$ cat src/rtl/lz77_pkg.sv
// Shared LZ77 constants and decoder state type, common to the encoder and decoder.
// Offsets index history with 0 as the most recently emitted character.
package lz77_pkg;

    localparam int unsigned SEARCH_DEPTH = 9;
    localparam int unsigned LOOK_DEPTH   = 8;
    localparam int unsigned OFF_W        = 4;
    localparam int unsigned LEN_W        = 3;
    localparam int unsigned CHAR_W       = 8;
    localparam int unsigned CNT_W        = 4;

    localparam logic [CHAR_W-1:0] TERM_CHAR = 8'h24;

    typedef enum logic [1:0] {
        IDLE,
        COPY,
        LIT,
        DONE
    } dec_state_e;

endpackage

$ cat src/rtl/lz77_decoder_if.sv
// Token-in / character-out bus of the LZ77 decoder.
// The master drives tokens; the slave (decoder) returns decoded characters and status.
interface lz77_decoder_if;
    import lz77_pkg::*;

    logic              code_valid;
    logic              code_ready;
    logic [OFF_W-1:0]  offset;
    logic [LEN_W-1:0]  match_len;
    logic [CHAR_W-1:0] char_nxt;
    logic              out_valid;
    logic [CHAR_W-1:0] out_char;
    logic              finish;
    logic              err;

    modport master (
        output code_valid, offset, match_len, char_nxt,
        input  code_ready, out_valid, out_char, finish, err
    );

    modport slave (
        input  code_valid, offset, match_len, char_nxt,
        output code_ready, out_valid, out_char, finish, err
    );

endinterface

$ cat src/rtl/lz77_hist_buf.sv
// History shift register: new characters enter at entry 0, older ones move up.
// Single combinational read port indexed by offset; out-of-range reads return zero.
module lz77_hist_buf
    import lz77_pkg::*;
#(
    parameter int unsigned DEPTH = SEARCH_DEPTH
) (
    input  logic              clk,
    input  logic              reset,
    input  logic              i_shift_en,
    input  logic [CHAR_W-1:0] i_shift_char,
    input  logic [OFF_W-1:0]  i_rd_idx,
    output logic [CHAR_W-1:0] o_rd_char
);

    logic [CHAR_W-1:0] r_hist [DEPTH];

    always_ff @(posedge clk or posedge reset) begin
        if (reset) begin
            for (int k = 0; k < int'(DEPTH); k++) begin
                r_hist[k] <= '0;
            end
        end else if (i_shift_en) begin
            r_hist[0] <= i_shift_char;
            for (int k = 1; k < int'(DEPTH); k++) begin
                r_hist[k] <= r_hist[k-1];
            end
        end
    end

    assign o_rd_char = (32'(i_rd_idx) < DEPTH) ? r_hist[i_rd_idx] : '0;

endmodule

$ cat src/rtl/lz77_decoder.sv
// LZ77 token decoder: copies match_len chars from history, then emits the literal.
// One output character per clock; '$' ends decoding until reset.
module lz77_decoder
    import lz77_pkg::*;
(
    input logic           clk,
    input logic           reset,
    lz77_decoder_if.slave bus
);

    dec_state_e        r_state, w_state_nxt;
    logic [OFF_W-1:0]  r_off, w_off_nxt;
    logic [LEN_W-1:0]  r_len_cnt, w_len_nxt;
    logic [CHAR_W-1:0] r_char, w_char_nxt;
    logic              r_err, w_err_nxt;
    logic              r_out_valid, r_finish;
    logic [CHAR_W-1:0] r_out_char;
    logic [CNT_W-1:0]  r_hist_cnt, w_cnt_eff;

    logic              w_ready, w_accept, w_illegal, w_emit;
    logic [CHAR_W-1:0] w_emit_char, w_hist_rd;

    assign w_emit      = (r_state == COPY) || (r_state == LIT);
    assign w_emit_char = (r_state == COPY) ? w_hist_rd : r_char;

    // Count includes the char shifted in on this edge, so a back-to-back token
    // may reference the literal that is being emitted alongside its accept.
    assign w_cnt_eff = (w_emit && (r_hist_cnt != CNT_W'(SEARCH_DEPTH))) ?
                       r_hist_cnt + 1'b1 : r_hist_cnt;

    assign w_illegal = (bus.match_len != '0) &&
                       ((bus.offset >= OFF_W'(SEARCH_DEPTH)) || (bus.offset >= w_cnt_eff));

    always_comb begin
        w_ready = 1'b0;
        unique case (r_state)
            IDLE:    w_ready = 1'b1;
            LIT:     w_ready = (r_char != TERM_CHAR);
            default: w_ready = 1'b0;
        endcase
    end

    assign w_accept = bus.code_valid && w_ready;

    always_comb begin
        w_state_nxt = r_state;
        w_off_nxt   = r_off;
        w_len_nxt   = r_len_cnt;
        w_char_nxt  = r_char;
        w_err_nxt   = r_err;
        unique case (r_state)
            IDLE: ;
            COPY: begin
                w_len_nxt = r_len_cnt - 1'b1;
                if (r_len_cnt == LEN_W'(1)) begin
                    w_state_nxt = LIT;
                end
            end
            LIT: begin
                if (r_char == TERM_CHAR) begin
                    w_state_nxt = DONE;
                end else if (!w_accept) begin
                    w_state_nxt = IDLE;
                end
            end
            DONE: ;
        endcase
        // Token load, shared by IDLE and back-to-back LIT
        if (w_accept) begin
            w_off_nxt  = bus.offset;
            w_len_nxt  = bus.match_len;
            w_char_nxt = bus.char_nxt;
            if (w_illegal) begin
                w_err_nxt   = 1'b1;
                w_state_nxt = LIT;
            end else begin
                w_state_nxt = (bus.match_len != '0) ? COPY : LIT;
            end
        end
    end

    always_ff @(posedge clk or posedge reset) begin
        if (reset) begin
            r_state     <= IDLE;
            r_off       <= '0;
            r_len_cnt   <= '0;
            r_char      <= '0;
            r_err       <= 1'b0;
            r_out_valid <= 1'b0;
            r_out_char  <= '0;
            r_finish    <= 1'b0;
            r_hist_cnt  <= '0;
        end else begin
            r_state     <= w_state_nxt;
            r_off       <= w_off_nxt;
            r_len_cnt   <= w_len_nxt;
            r_char      <= w_char_nxt;
            r_err       <= w_err_nxt;
            r_out_valid <= w_emit;
            r_finish    <= r_finish || (r_state == DONE);
            r_hist_cnt  <= w_cnt_eff;
            if (w_emit) begin
                r_out_char <= w_emit_char;
            end
        end
    end

    lz77_hist_buf #(
        .DEPTH (SEARCH_DEPTH)
    ) u_hist_buf (
        .clk          (clk),
        .reset        (reset),
        .i_shift_en   (w_emit),
        .i_shift_char (w_emit_char),
        .i_rd_idx     (r_off),
        .o_rd_char    (w_hist_rd)
    );

    assign bus.code_ready = w_ready;
    assign bus.out_valid  = r_out_valid;
    assign bus.out_char   = r_out_char;
    assign bus.finish     = r_finish;
    assign bus.err        = r_err;

endmodule

$ cat src/flat_wrapper.sv
// flat-port wrapper written by rule: the top's interface ports become plain ports
module lz77_decoder_flat import lz77_pkg::*;
  (clk, reset, bus_code_valid, bus_offset, bus_match_len, bus_char_nxt, bus_code_ready, bus_out_valid, bus_out_char, bus_finish, bus_err);
  lz77_decoder_if bus_i ();
  input logic clk;
  input logic reset;
  input wire logic [$bits(bus_i.code_valid)-1:0] bus_code_valid;
  input wire logic [$bits(bus_i.offset)-1:0] bus_offset;
  input wire logic [$bits(bus_i.match_len)-1:0] bus_match_len;
  input wire logic [$bits(bus_i.char_nxt)-1:0] bus_char_nxt;
  output wire logic [$bits(bus_i.code_ready)-1:0] bus_code_ready;
  output wire logic [$bits(bus_i.out_valid)-1:0] bus_out_valid;
  output wire logic [$bits(bus_i.out_char)-1:0] bus_out_char;
  output wire logic [$bits(bus_i.finish)-1:0] bus_finish;
  output wire logic [$bits(bus_i.err)-1:0] bus_err;
  assign bus_i.code_valid = bus_code_valid;
  assign bus_i.offset = bus_offset;
  assign bus_i.match_len = bus_match_len;
  assign bus_i.char_nxt = bus_char_nxt;
  assign bus_code_ready = bus_i.code_ready;
  assign bus_out_valid = bus_i.out_valid;
  assign bus_out_char = bus_i.out_char;
  assign bus_finish = bus_i.finish;
  assign bus_err = bus_i.err;
  lz77_decoder u_core (.clk(clk), .reset(reset), .bus(bus_i));
endmodule
$ cat config.mk
export PLATFORM = ihp-sg13g2
export DESIGN_NAME = lz77_decoder_flat
export DESIGN_NICKNAME = d
export VERILOG_FILES = /design/src/rtl/lz77_pkg.sv /design/src/rtl/lz77_decoder_if.sv /design/src/rtl/lz77_hist_buf.sv /design/src/rtl/lz77_decoder.sv /design/src/flat_wrapper.sv
export SDC_FILE = /design/constraint.sdc
export NUM_CORES = 1
export LEC_CHECK = 0
export ABC_AREA = 1
export ABC_CLOCK_PERIOD_IN_PS = 3400
export BUFFER_PORTS_ARGS = -buffer_cell sg13g2_buf_4
export CORE_MARGIN = 35
export CORE_UTILIZATION = 40
export DETAILED_ROUTE_END_ITERATION = 6
export PLACE_DENSITY = 0.67
export SETUP_SLACK_MARGIN = 0.15
export SLEW_MARGIN = 20
export SYNTH_ARGS = -nofsm -noshare
export SYNTH_HDL_FRONTEND = slang
export SYNTH_HIERARCHICAL = 1
export SYNTH_SLANG_ARGS = --single-unit
export TNS_END_PERCENT = 1
$ cat constraint.sdc
create_clock -name clk -period 3.4 [get_ports clk]
set_input_delay 0.51 -clock clk [delete_from_list [all_inputs] [get_ports clk]]
set_output_delay 0.51 -clock clk [all_outputs]
set_load 0.01 [all_outputs]
After elaboration in Yosys (flattened, before gate mapping)
Cells that the tools add are included.
{"block": "word_totals", "register_bits": 96, "in_bits": 18, "wordCells": 59, "output_inout_bits": 12}
{"block": "classes", "n_addsub": 2, "n_lt_le_gt_ge": 4, "bitwise_logic": 1, "muxes": 15, "n_reduce_logical": 12, "n_eq_ne": 8}
{"op": "$bmux W8 S4", "n": 1}
{"op": "$mux W8", "n": 4}
{"op": "$mux W2", "n": 5}
{"op": "$eq A8 B6 Y1 const B", "n": 1}
{"op": "$ne A8 B6 Y1 const B", "n": 1}
{"op": "$mux W3", "n": 2}
{"op": "$reduce_bool A3 Y1", "n": 2}
{"op": "$ge A5 B5 Y1 const B", "n": 1}
{"op": "$not A4 Y5", "n": 1}
{"op": "$add A4 B1 Y4 const B", "n": 1}
{"op": "$eq A2 B2 Y1 const B", "n": 2}
{"op": "$ge A4 B4 Y1", "n": 1}
{"op": "$ge A4 B4 Y1 const B", "n": 1}
{"op": "$lt A4 B4 Y1 const B", "n": 1}
{"op": "$mux W4", "n": 1}
{"op": "$ne A4 B4 Y1 const B", "n": 1}
{"op": "$pmux W2 S2", "n": 1}
{"op": "$reduce_and A2 Y1", "n": 2}
{"op": "$eq A3 B1 Y1 const B", "n": 1}
{"op": "$logic_and A1 B1 Y1", "n": 3}
{"op": "$logic_or A1 B1 Y1", "n": 3}
{"op": "$ne A3 B2 Y1 const B", "n": 1}
{"op": "$sub A3 B1 Y3 const B", "n": 1}
{"op": "$eq A2 B1 Y1 const B", "n": 1}
{"op": "3 further kinds", "n": 3}

Longest topological paths before layout
Gate-level depths: netlist of the first run.
{"block": "depth", "ltp_word": 9, "mapped_depth": 13}

Modules after synthesis
Netlist of the first run, hierarchy kept.
{"module": "lz77_hist_buf", "seq_area_each_um2": 3527.2, "area_each_um2": 6513.7, "cells_each": 449, "n_inst": 1}
{"module": "lz77_decoder", "seq_area_each_um2": 1567.6, "area_each_um2": 2859.5, "cells_each": 167, "n_inst": 1}

Least setup slack after synthesis of the first run
OpenSTA, ideal clock, no wires.
{"block": "synth_path", "path_type": "reg-to-reg", "start": "reg u_core.r_state[0]", "end": "reg u_core.r_state[1]", "path_stages_with_launch": 12, "required_ns": 3.282, "setup_ns": 0.118, "synth_period_minus_slack_ns": 1.150, "t_arrival_ns": 1.032, "slack_ns": 2.250, "cell_sequence": "dfrbpq_1 > nand2_2 > nand2_2 > buf_8 > nand4_1 > nand2_1 > nor2_1 > a21oi_2 > nand2_1 > nand3_1 > nand3_1 > nand2_1"}
{"block": "synth_between", "elab_chain_cells": 9}
{"item": "from (decl)", "line_no": "lz77_decoder.sv:11", "source": "dec_state_e r_state, w_state_nxt;"}
{"item": "from (signal assigned)", "line_no": "lz77_decoder.sv:94", "source": "r_state <= w_state_nxt;"}
{"item": "$eq A2 B1 Y1 or $eq A2 B2 Y1 (tied branches)", "line_no": "lz77_decoder.sv:23", "source": "assign w_emit = (r_state == COPY) || (r_state == LIT);"}
{"item": "$logic_or A1 B1 Y1 (*)", "line_no": "lz77_decoder.sv:23"}
{"item": "named net u_core.w_emit", "line_no": "lz77_decoder.sv:20", "source": "logic w_ready, w_accept, w_illegal, w_emit;"}
{"item": "$logic_and A1 B1 Y1 (*)", "line_no": "lz77_decoder.sv:28", "source": "assign w_cnt_eff = (w_emit && (r_hist_cnt != CNT_W'(SEARCH_DEPTH))) ?"}
{"item": "$mux W4 (*)", "line_no": "lz77_decoder.sv:28"}
{"item": "$ge A4 B4 Y1 (*)", "line_no": "lz77_decoder.sv:32", "source": "((bus.offset >= OFF_W'(SEARCH_DEPTH)) || (bus.offset >= w_cnt_eff));"}
{"item": "$logic_or A1 B1 Y1 (*)", "line_no": "lz77_decoder.sv:32"}
{"item": "$logic_and A1 B1 Y1 (*)", "line_no": "lz77_decoder.sv:31", "source": "assign w_illegal = (bus.match_len != '0) &&"}
{"item": "$mux W2 (*)", "line_no": "lz77_decoder.sv:73", "source": "if (w_illegal) begin"}
{"item": "$mux W2 (*)", "line_no": "lz77_decoder.sv:69", "source": "if (w_accept) begin"}
Mark *: on every way through the listed nets, which the timed path passes. The rest lies on a longest branch.
A chain may end at the register's enable or synchronous reset.

Worst setup path in the final report of the first run
{"block": "layout_path", "start": "reg u_core.r_off[2]", "end": "reg u_core.r_out_char[3], in the netlist u_core/bus.out_char[3]"}
{"block": "layout_between", "elab_chain_cells": 6}
{"item": "from (decl)", "line_no": "lz77_decoder.sv:12", "source": "logic [OFF_W-1:0] r_off, w_off_nxt;"}
{"item": "from (signal assigned)", "line_no": "lz77_decoder.sv:95", "source": "r_off <= w_off_nxt;"}
{"item": "$not A4 Y5 (not written as such)", "line_no": "lz77_hist_buf.sv:31", "source": "assign o_rd_char = (32'(i_rd_idx) < DEPTH) ? r_hist[i_rd_idx] : '0;"}
{"item": "$bmux W8 S4", "line_no": "lz77_hist_buf.sv:31"}
{"item": "$mux W8 (not written as such) (2 in a row)", "line_no": "lz77_hist_buf.sv:31"}
{"item": "$mux W8 (*)", "line_no": "lz77_hist_buf.sv:31"}
{"item": "named net u_core.w_hist_rd[3]", "line_no": "lz77_decoder.sv:21", "source": "logic [CHAR_W-1:0] w_emit_char, w_hist_rd;"}
{"item": "$mux W8 (*)", "line_no": "lz77_decoder.sv:24", "source": "assign w_emit_char = (r_state == COPY) ? w_hist_rd : r_char;"}
{"item": "named net u_core.w_emit_char[3]", "line_no": "lz77_decoder.sv:21"}
{"item": "to (signal assigned)", "line_no": "lz77_decoder.sv:103", "source": "r_out_char <= w_emit_char;"}
{"item": "to (decl)", "line_no": "lz77_decoder.sv:17", "source": "logic [CHAR_W-1:0] r_out_char;"}
Mark *: on every way through the listed nets, which the timed path passes. The rest lies on a longest branch. The select of a mux whose other input is x is not followed.

==> results of run 1 <==
-- cells in the final DEF, fill, tap and decap left out --
cell type	instances
nand2_1	162
dfrbpq_1	104
inv_1	86
o21ai_1	61
buf_1	59
nand3_1	57
nor2_1	42
a21oi_1	30
buf_4	29
mux2_1	17
buf_16	16
nor2b_1	8
nor3_1	6
nand2_2	4
nand2b_1	3
nor4_2	2
xnor2_1	2
a21o_1	2
inv_2	2
buf_8	1
or2_1	1
inv_4	1
nand4_1	1
a21oi_2	1
or3_1	1
-- cell type report --
type | count | area (um2) | share of cell area (%)
Clock buffer | 17 | 749 | 7.03
Clock inverter | 8 | 43.5 | 0.408
Inverter | 81 | 450 | 4.22
Multi-Input combinational cell | 400 | 3470 | 32.6
Sequential cell | 104 | 5090 | 47.8
Timing Repair Buffer | 88 | 849 | 7.96
-- cell families (layout without fill, tap and decap cells) --
kind of cell | after synthesis | count (layout) | synth area share, %
AO/OA/AOI/OAI | 94 | 94 | 9.23
XOR/XNOR | 2 | 2 | 0.310
buffers and inverters | 112 | 194 | 8.58
flip-flops | 104 | 104 | 54.4
multiplexers | 17 | 17 | 3.29
AND/OR/NAND/NOR | 287 | 287 | 24.2
-- per-layer routing --
| layer | track usage (%) | part of all wire (%) | vias up |
|---|---|---|---|
| Metal3 | 7.40 | 46 | 78 |
| Metal2 | 10.4 | 52 | 1886 |
| Metal5 | 0 | 0 | - |
| Metal1 | - | - | 2197 |
| Metal4 | 0 | 2.1 | 0 |
-- critical path, cell delays in order (launching register included) --
cell and delay, ns:
dfrbpq_1 0.26, buf_1 0.19, buf_1 0.17, buf_1 0.17
buf_1 0.17, nand2_1 0.08, nand2_1 0.05, nand3_1 0.08
nand3_1 0.06, nand2_1 0.06, mux2_1 0.14, mux2_1 0.13
-- through the flow --
stage          hold WS (ns)  area, um2
2_1_floorplan         0.263       9370
3_3_place_gp          0.273       9870
3_5_place_dp          0.278       9870
4_1_cts               0.286      10700
5_1_grt               0.272      10700
6_report              0.277      10700
-- path summary, 6_finish.rpt --
path	from	cells past startpoint	slack, ns	to
max	u_core/r_off[2]	11	1.72	u_core/bus.out_char[3]
min	u_core/u_hist_buf/r_hist[27]	2	0.28	u_core/u_hist_buf/r_hist[19]
max reg2reg	u_core/r_off[2]	11	1.72	u_core/bus.out_char[3]
min reg2reg	u_core/u_hist_buf/r_hist[27]	2	0.28	u_core/u_hist_buf/r_hist[19]
max in group asynchronous	reset	5	2.11	u_core/u_hist_buf/r_hist[47]
min in group asynchronous	reset	2	0.53	u_core/r_state[0]
-- state kept, by name (all words and copies together), names as in the netlist --
signal,flops
u_core/r_char,8
u_core/r_hist_cnt,4
u_core/u_hist_buf/r_hist,72
u_core/bus.err,1
u_core/bus.out_char,8
u_core/bus.finish,1
u_core/bus.out_valid,1
u_core/r_off,4
u_core/r_state,2
u_core/r_len_cnt,3
-- power by group through the flow --
stage / combinational (mW) / clock (mW) / sequential, mW
2_1_floorplan: 0.0131 / 0 / 1.65
4_1_cts: 0.0341 / 1.08 / 1.64
3_5_place_dp: 0.0340 / 0 / 1.65
6_report: 0.0334 / 1.06 / 1.64
3_3_place_gp: 0.0330 / 0 / 1.65
5_1_grt: 0.0365 / 1.12 / 1.64
==> results by group, run 1 <==
Run status
  • Outcome: finished, violations left
  • Failing checks: fanout limit

Clocking
  • Htree depth: 4
  • Post-CTS sizing: 0
  • CTS max path bufs: 2
  • Hold-fix buffers at CTS: 0
  • CTS root buffer: buf_8
  • CTS tree: built
  • Clock Sinks: 104
  • Clk Latency, worst-skew pair: roughly 0.3 ns
  • TritonCTS Buffers: 17
  • Reg clk slew, reported paths: roughly 0.030 ns
  • Postcts setup bufs: 0

Routing
  • # DRC: 0
  • DR WL/cell: 22.6 um
  • Final WL: approximately 16000 um
  • Metal2 wire length: 8170 um
  • DR vias: 4161
  • Routed Antenna Nets: 0
  • Pre-antenna DRT Iters: 4
  • DRT iter0 DRCs: 235
  • Routed wl Metal4: 333 um
  • Via/cell ratio: 5.96
  • Metal3 wire len: ~7200 um

Placed design
  • Dpl cells: 673
  • HPWL Detailed: 12500 um
  • Place WS: 1.74 ns
  • Gpl congestion: 0.499
  • I/O Buffers: 29

Global route
  • Initial antenna violation count: 0
  • Total global-route track usage: 4.37%
  • Number of global-route vias before repair: 4158
  • First-pass GRT wire length: between 20000 and 30000 um
  • GR Overflow Total: 0
  • Largest net degree at the start of global routing: 17

STA
  • Final TNS setup: 0 ns
  • Max-fanout violation count: 1
  • Clock Skews: 0.00792 ns
  • Post-route setup slack: 1.72 ns
  • Fmax: 0.594 GHz
  • Fin crit share: 49.5%
  • Unrepaired setup endpoints after global routing: no
  • Setup Viol. Count Final: 0
  • Slew Viols, Final: 0
  • Final Hold Fails: 0
  • Worst Tran Pin Value: about 0.48 ns
  • Worst slew margin: 81.0%
  • Fin crit period: 1.68 ns

Logic synthesis
  • Synth cell types: 25
  • Seq cells post-synth: 104
  • Dominant synthesized flop cell: dfrbpq_1
  • Syn_area_per_cell: 15.2 um2
  • Area contributors post-synth: dfrbpq_1 54%, nand2_1 13%, o21ai_1 5.9%
  • Syn Nets: ~630
  • Most frequent cell after synthesis: nand2_1
  • Sequential fraction of the synthesis area: 54.4%
  • Ys Warns: 5
  • Share of the synthesized area in the top cell type: 54.4%
  • Post-synth top area cell: dfrbpq_1
  • Synth Instances: 616
  • Synth cell count leaders: 162 x nand2_1, 104 x dfrbpq_1, 78 x inv_1
  • Netlist Area Pre-Place: 9370 um2

Floorplan
  • DIE WIDTH: 223 um
  • Die height: 223 um
  • Die ar.: 49800 um2
  • Row cnt: 39
  • Initial Util: 41.7%
  • # IOs: 30
  • # Taps: 0
  • Core area: 22500 um2

Pwr
  • Combinational Power Share: approximately 1.2%
  • Internal power: about 2.4 mW
  • Tot Pwr: 2.73 mW
  • Clk pwr share: between 30% and 40%
  • Peak supply drop: 9.34 mV
  • Sequential share of power: 59.9%
  • Total net switching power: 370 uW
  • Sw frac: 13.5%
  • Leak: between 700 and 800 nW
  • Pwr per Cell Area: 256 nW/um2

Cells and area
  • Layout filler cell count: 1338
  • P&R area growth vs syn: 13.7%
  • Final core occ: 47.4%
  • Final non-filler cell total: 698
  • Antenna Cells: 0
  • Share of layout cells above drive strength 1: roughly 8.0%
  • Final net count: 710

Critical path
  • Worst setup EP type: flop
  • Required time worst endpoint: 3.58 ns
  • CP arrival: 1.86 ns
  • Crit path kind: reg2reg
  • Critical Path Start Type: flop
  • Crit Path Max Fanout: 8

Min path
  • Worst hold path class: reg2reg

Job
  • Max-cap violation count: 0
(Power assumes the default switching activity.)
==> run 2, diff against run 1 <==
--- a/config.mk
+++ b/config.mk
@@ -6,12 +6,12 @@
 export NUM_CORES = 1
 export LEC_CHECK = 0
 export ABC_AREA = 1
-export ABC_CLOCK_PERIOD_IN_PS = 3400
+export ABC_CLOCK_PERIOD_IN_PS = 1400
 export BUFFER_PORTS_ARGS = -buffer_cell sg13g2_buf_4
 export CORE_MARGIN = 35
 export CORE_UTILIZATION = 40
 export DETAILED_ROUTE_END_ITERATION = 6
-export PLACE_DENSITY = 0.67
+export PLACE_DENSITY = 0.69
 export SETUP_SLACK_MARGIN = 0.15
 export SLEW_MARGIN = 20
 export SYNTH_ARGS = -nofsm -noshare
==> constraint.sdc (replaced) <==
create_clock -name clk -period 1.4 [get_ports clk]
set_input_delay 0.21 -clock clk [delete_from_list [all_inputs] [get_ports clk]]
set_output_delay 0.21 -clock clk [all_outputs]
set_load 0.01 [all_outputs]
==> run 2 against run 1 <==
The flow still finishes with violations (fanout limit). Largest power group unchanged. Register-to-register slack got worse by 1.5 ns. Sequential share of layout area decreased by 1.4 points. Via count decreased by 0.34%. Global-route usage rose by 0.30 points. Core utilization is 1.5 points higher. Sequential cell count unchanged. Hold slack worse by 0.19 ns. Worst setup slack worse by 1.5 ns.
==> results by group, run 2 (same netlist as run 1, synthesis figures left out) <==
Critical path
  • Required time worst endpoint: 1.19 ns (-2.39 ns)
  • Crit path from: u_core/r_char[4]
  • Critical Path Start Type: flop
  • Worst path cell trace: or2_1, nor4_2, a21oi_2, buf_4
  • Worst setup EP type: output pin
  • Crit-path max cell delay: 0.19 ns (-0.07 ns)
  • R2r startpoint: u_core/r_off[2]
  • Slowest stage cell, crit path: dfrbpq_2
  • CP arrival: 1.00 ns (-0.86 ns)
  • WP buf/inv: 1 (-3)
  • Cell family contributing the most delay on the critical path: simple AND/OR/NAND/NOR gates
  • Crit Path Max Fanout: 3 (-5)
  • Crit path kind: reg2out

Cells and area
  • Share of layout cells above drive strength 1: 13.2% (+5.2 points)
  • Top reg by flops: u_core/u_hist_buf/r_hist
  • Most frequent cells in the layout: 160 x nand2_1, 98 x dfrbpq_1, 83 x inv_1, 61 x o21ai_1
  • Max FFs per register: 72 (unchanged)
  • Final non-filler cell total: 720 (+3.2%)
  • Commonest non-fill, non-tap cell in the layout: nand2_1
  • Antenna Cells: 0 (unchanged)
  • Final net count: 732 (+3.1%)
  • Final core occ: 48.9% (+1.5 points)
  • P&R area growth vs syn: 17.3%

Global route
  • Total global-route track usage: 4.67% (+0.30 points)
  • Number of global-route vias before repair: 4302 (+3.5%)
  • GR Overflow Total: 0 (unchanged)
  • Initial antenna violation count: 0 (unchanged)
  • Largest net degree at the start of global routing: 17 (unchanged)
  • First-pass GRT wire length: 26800 um (+5.8%)

STA
  • Worst slew margin: 90.1% (+9.1 points)
  • Fin crit period: 1.21 ns
  • Final TNS setup: 0 ns (unchanged)
  • Fin crit share: 86.6%
  • Worst Tran Pin Value: 0.249 ns (-0.227 ns)
  • Unrepaired setup endpoints after global routing: yes
  • Setup Viol. Count Final: 0 (unchanged)
  • Slew Viols, Final: 0 (unchanged)
  • Final Hold Fails: 0 (unchanged)
  • Max-fanout violation count: 1 (unchanged)
  • Fmax: just over 0.8 GHz
  • Clock Skews: 0.0117 ns (+0.00379 ns)

Job
  • Max-cap violation count: 0 (unchanged)

Placed design
  • Gpl congestion: 0.512 (+2.5%)
  • HPWL Detailed: 13100 um (+4.7%)
  • Dpl cells: 691 (+2.7%)
  • I/O Buffers: 29 (unchanged)

Routing
  • # DRC: 0 (unchanged)
  • DR vias: 4147 (-0.34%)
  • Pre-antenna DRT Iters: 4 (unchanged)
  • DR WL/cell: 23.2 um (+2.7%)
  • Final WL: 16700 um (+5.9%)
  • Via/cell ratio: 5.76 (-3.4%)
  • Routed Antenna Nets: 0 (unchanged)
  • DRT iter0 DRCs: 225 (-4.3%)

Pwr
  • Combinational Power Share: 1.3% (about the same)
  • Pwr per Cell Area: 605 nW/um2 (+140%)
  • Total net switching power: 909 uW (+150%)
  • Tot Pwr: 6.65 mW (+140%)
  • Internal power: 5.74 mW (+140%)
  • Sequential share of power: 59.8% (about the same)
  • Sw frac: 13.7% (+0.14 points)
  • Clk pwr share: 38.9% (about the same)
  • Leak: 786 nW (-1.0%)
  • Peak supply drop: 5.62 mV (-40%)

Run status
  • Failing checks: fanout limit
  • Outcome: finished, violations left

Clocking
  • CTS max path bufs: 2 (unchanged)
  • CTS tree: built
  • Reg clk slew, reported paths: 0.03 ns (about the same)
  • Clock Sinks: 104 (unchanged)
  • CTS root buffer: buf_8
  • Hold-fix buffers at CTS: 0 (unchanged)
  • Clk Latency, worst-skew pair: 0.30 ns (about the same)
  • TritonCTS Buffers: 17 (unchanged)
  • Htree depth: 4 (unchanged)

Floorplan
  • # Taps: 0 (unchanged)
  • # IOs: 30 (unchanged)
  • Initial Util: 41.7% (unchanged)
  • Core area: 22500 um2 (unchanged)
  • Die ar.: 49800 um2 (unchanged)
  • DIE WIDTH: 223 um (unchanged)
  • Die height: 223 um (unchanged)
  • Row cnt: 39 (unchanged)

Min path
  • Worst hold path class: in2reg
  • HP Start: bus_char_nxt[6]
[run 2: changes by cell type in the layout (fill, tap and decap cells not counted), sizes merged]
cell  delta
buf     +22
[run 2: path summary, 6_finish.rpt]
check                                          endpoint  slack, ns  depth (start not counted)
max                                      bus_code_ready       0.19                          4
min                                    u_core/r_char[6]       0.08                          3
max reg2reg                      u_core/bus.out_char[4]       0.21                          9
min reg2reg                u_core/u_hist_buf/r_hist[51]       0.28                          2
max in group asynchronous  u_core/u_hist_buf/r_hist[54]       0.82                          4
min in group asynchronous              u_core/r_char[0]       0.20                          2
[run 2: what timing repair did]
item | 4_1_cts | 5_1_grt
setup buffers | 1 | 3
endpoints found under the setup margin | 17 | 69
resized for setup | 4 | 19
pin swaps | 1 | 7
[run 2: routing by layer]
layer   global-route usage [%]  vias to the layer above  wire length [um]
Metal5                       0                        -                 0
Metal4                  0.0881                        0               608
Metal3                    7.79                       74              7520
Metal2                    11.1                     1830              8540
Metal1                       -                     2243                 -
[run 2: power by group through the flow]
stage          logic (mW)  registers, mW  clock network (mW)
2_1_floorplan      0.0318           4.01                   0
3_3_place_gp       0.0860           4.01                   0
3_5_place_dp       0.0877           4.01                   0
4_1_cts            0.0886           3.98                2.63
5_1_grt            0.0953           3.97                2.73
6_report           0.0871           3.98                2.59
[run 2: area by class of cell]
type	instances	area, um2
Timing Repair Buffer	110	1140
Clock inverter	8	43.5
Sequential cell	104	5110
Inverter	81	459
Fill cell	1293	11500
Clock buffer	17	749
Multi-Input combinational cell	400	3500
[run 2: metrics by stage]
stage               setup WS (ns)  hold slack, ns  cell area, um2
floorplan                   0.250           0.263            9380
global placement           0.0736           0.272           10100
detailed placement         0.0658           0.279           10100
CTS                         0.128          0.0730           10900
global route                0.118          0.0667           11000
finish                      0.188          0.0846           11000
[run 2: tightest hold or removal path: stages]
cell     delay [ns]
buf_4          0.06
nor2_1         0.05
a21oi_1        0.03
==> run 3, diff against run 2 <==
--- a/config.mk
+++ b/config.mk
@@ -16,6 +16,5 @@
 export SLEW_MARGIN = 20
 export SYNTH_ARGS = -nofsm -noshare
 export SYNTH_HDL_FRONTEND = slang
-export SYNTH_HIERARCHICAL = 1
 export SYNTH_SLANG_ARGS = --single-unit
 export TNS_END_PERCENT = 1
==> run 3 against run 2 <==
The flow still finishes with violations (fanout limit). Die area is 8.8% lower. Combinational power shrank 9.2%. Critical path type is now reg2reg. Non-clock buffer count shrank 19. Power shrank 6.5%. Synthesized cell count shrank 21%. Cell count down 22%. Highest routed layer unchanged. Critical path depth increased by 5. Area after synthesis down 13%. Via count down 16%.
==> results by group, run 3 <==
STA
  • Clock Skews: 0.00636 ns (-0.00535 ns)
  • Fin crit share: 90.1% (+3.5 points)
  • Setup Viol. Count Final: 0 (unchanged)
  • Fin crit period: 1.26 ns (+0.0489 ns)
  • Final TNS setup: 0 ns (unchanged)
  • Max-fanout violation count: 1 (unchanged)
  • Fmax: 0.793 GHz (-3.9%)
  • Unrepaired setup endpoints after global routing: yes
  • Worst Tran Pin Value: 0.297 ns (+0.0487 ns)
  • Final Hold Fails: 0 (unchanged)
  • Worst slew margin: 88.1% (-1.9 points)
  • Slew Viols, Final: 0 (unchanged)

Cells and area
  • Final non-filler cell total: 560 (-22%)
  • Max FFs per register: 64 (-11%)
  • Top reg by flops: u_core.u_hist_buf.r_hist
  • Most frequent cells in the layout: 94 x dfrbpq_1, 83 x nand2_1, 78 x o21ai_1, 50 x buf_1, 46 x inv_1
  • Share of layout cells above drive strength 1: 12.3% (-0.87 points)
  • Final net count: 580 (-21%)
  • Commonest non-fill, non-tap cell in the layout: dfrbpq_1
  • Antenna Cells: 0 (unchanged)
  • P&R area growth vs syn: 16.6%

Routing
  • Metal2 wire length: 7190 um (-16%)
  • # DRC: 0 (unchanged)
  • DRT iter0 DRCs: 157 (-30%)
  • DR WL/cell: 25.0 um (+8.0%)
  • Pre-antenna DRT Iters: 4 (unchanged)
  • Routed Antenna Nets: 0 (unchanged)
  • Routed wl Metal4: 355 um (-42%)
  • Via/cell ratio: 6.23 (+8.2%)
  • Final WL: 14000 um (-16%)
  • Metal3 wire len: 6470 um (-14%)
  • DR vias: 3489 (-16%)

Logic synthesis
  • Syn Nets: 504 (-21%)
  • Synth cell types: 27 (+8.0%)
  • Post-synth top area cell: dfrbpq_1
  • Ys Warns: 1 (-4)
  • Dominant synthesized flop cell: dfrbpq_1
  • Most frequent cell after synthesis: dfrbpq_1
  • Simple-gate area share of the yosys netlist: 14.5% (-9.7 points)
  • Mux share of post-synthesis cell area: 5.32% (+2.0 points)
  • Post-synthesis compound-gate area fraction: 14.4% (+5.1 points)
  • Share of the synthesized area in the top cell type: 57.5% (+3.1 points)
  • Seq cells post-synth: 96 (-7.7%)
  • Synth Instances: 486 (-21%)
  • Area contributors post-synth: dfrbpq_1 57%, o21ai_1 8.6%, nand2_1 7.4%
  • Synth cell count leaders: 96 x dfrbpq_1, 83 x nand2_1, 78 x o21ai_1
  • Combinational family with the most area after synthesis: simple AND/OR/NAND/NOR gates
  • XOR/XNOR Fraction of Synth Area: 1.42% (+1.1 points)
  • Sequential fraction of the synthesis area: 57.5% (+3.1 points)
  • Netlist Area Pre-Place: 8180 um2 (-13%)
  • Syn_area_per_cell: 16.8 um2 (+11%)

Clocking
  • Htree depth: 4 (unchanged)
  • Hold-fix buffers at CTS: 0 (unchanged)
  • Reg clk slew, reported paths: 0.03 ns (about the same)
  • Clock Sinks: 96 (-7.7%)
  • Clk Latency, worst-skew pair: 0.29 ns (about the same)
  • CTS root buffer: buf_8
  • TritonCTS Buffers: 17 (unchanged)
  • CTS max path bufs: 2 (unchanged)
  • CTS tree: built

Global route
  • Total global-route track usage: 4.25% (-0.42 points)
  • GR Overflow Total: 0 (unchanged)
  • Largest net degree at the start of global routing: 17 (unchanged)
  • Number of global-route vias before repair: 3657 (-15%)
  • First-pass GRT wire length: 22600 um (-16%)
  • Initial antenna violation count: 0 (unchanged)

Critical path
  • Critical Path Start Type: flop
  • Slowest stage cell, crit path: dfrbpq_2
  • Crit path kind: reg2reg
  • Crit Path Max Fanout: 3 (unchanged)
  • WP buf/inv: 0 (-1)
  • Required time worst endpoint: 1.58 ns (+0.39 ns)
  • Crit-path max cell delay: 0.19 ns (about the same)
  • Worst path cell trace: xor2_1, nand3_1, nor2_2, xor2_1, a21oi_1, nand2_1, nand3_1, nand2_1, nand2_2
  • Cell family contributing the most delay on the critical path: simple AND/OR/NAND/NOR gates
  • Worst setup EP type: flop
  • CP arrival: 1.44 ns (+0.44 ns)

Placed design
  • HPWL Detailed: 10800 um (-18%)
  • Dpl cells: 542 (-22%)
  • Gpl congestion: 0.502 (-1.9%)
  • I/O Buffers: 29 (unchanged)

Floorplan
  • # Taps: 0 (unchanged)
  • Die height: 213 um (-4.5%)
  • DIE WIDTH: 213 um (-4.5%)
  • # IOs: 30 (unchanged)
  • Initial Util: 41.0% (-0.61 points)
  • Core area: 19900 um2 (-11%)
  • Row cnt: 37 (-5.1%)
  • Die ar.: 45400 um2 (-8.8%)

Run status
  • Failing checks: fanout limit
  • Outcome: finished, violations left

Pwr
  • Pwr per Cell Area: 651 nW/um2 (+7.7%)
  • Leak: 704 nW (-10%)
  • Peak supply drop: 6.07 mV (+8.1%)

Job
  • Max-cap violation count: 0 (unchanged)

Min path
  • Worst hold path class: in2reg
-- run 3: worst paths after layout --
kind | cells after the start | startpoint | end | slack (ns)
max | 9 | u_core.r_state[0] | u_core.r_state[1] | 0.14
min | 3 | bus_char_nxt[2] | u_core.r_char[2] | 0.1
max reg2reg | 9 | u_core.r_state[0] | u_core.r_state[1] | 0.14
min reg2reg | 1 | u_core.bus.finish | u_core.bus.finish | 0.29
max in group asynchronous | 4 | reset | u_core.u_hist_buf.r_hist[36] | 0.82
min in group asynchronous | 2 | reset | u_core.r_off[0] | 0.13
-- run 3: per-layer routing --
| metal | GRT usage, % | part of all wire, % | up-vias |
|---|---|---|---|
| Metal1 | - | - | 1839 |
| Metal2 | 10.1 | 51 | 1583 |
| Metal3 | 7.15 | 46 | 67 |
| Metal4 | 0 | 2.5 | 0 |
| Metal5 | 0 | 0 | - |
-- run 3: power by group --
part,switching (mW),internal [mW]
Sequential,0,3.66
Clock,0.771,1.71
Combinational,0.0469,0.0321
Total,0.818,5.40
-- run 3: repair_timing --
action / in CTS / in global routing
setup endpoints to repair: 15 / 59
setup buffers: 0 / 1
gates resized for setup: 1 / 4
pin swaps: 0 / 4
-- run 3: cells by family (layout without fill, tap and decap cells) --
family,Yosys count,in the layout
flops,96,96
buf+inv,82,156
simple gates,149,149
mux,24,24
compound gates,127,127
xor+xnor,8,8
-- run 3: worst reg2reg max path, delay by kind of cell, from the launching register on --
family,cells,stage delay [ns]
DFF,1,0.19
xor gates and xnor gates,2,0.31
and+or+nand+nor,6,0.53
AOI/OAI and AO/OA,1,0.10
-- run 3: layout make-up --
class,instances,area (um2)
fill,1165,10400
timing repair buffer,91,893
clock buffer,17,749
inverter,48,269
multi-input combinational,308,2920
sequential,96,4710
-- run 3: through the flow --
stage          instance area (um2)  power (mW)  worst slack, ns  hold WS [ns]  util [%]
6_report                      9540        6.21            0.139        0.0984      47.8
5_1_grt                       9540        6.36           0.0120        0.0707      47.8
4_1_cts                       9530        6.25           0.0960        0.0841      47.8
3_5_place_dp                  8770        3.77            0.119         0.281      44.0
3_3_place_gp                  8770        3.77            0.155         0.278      44.0
2_1_floorplan                 8190        3.72            0.196         0.269         -
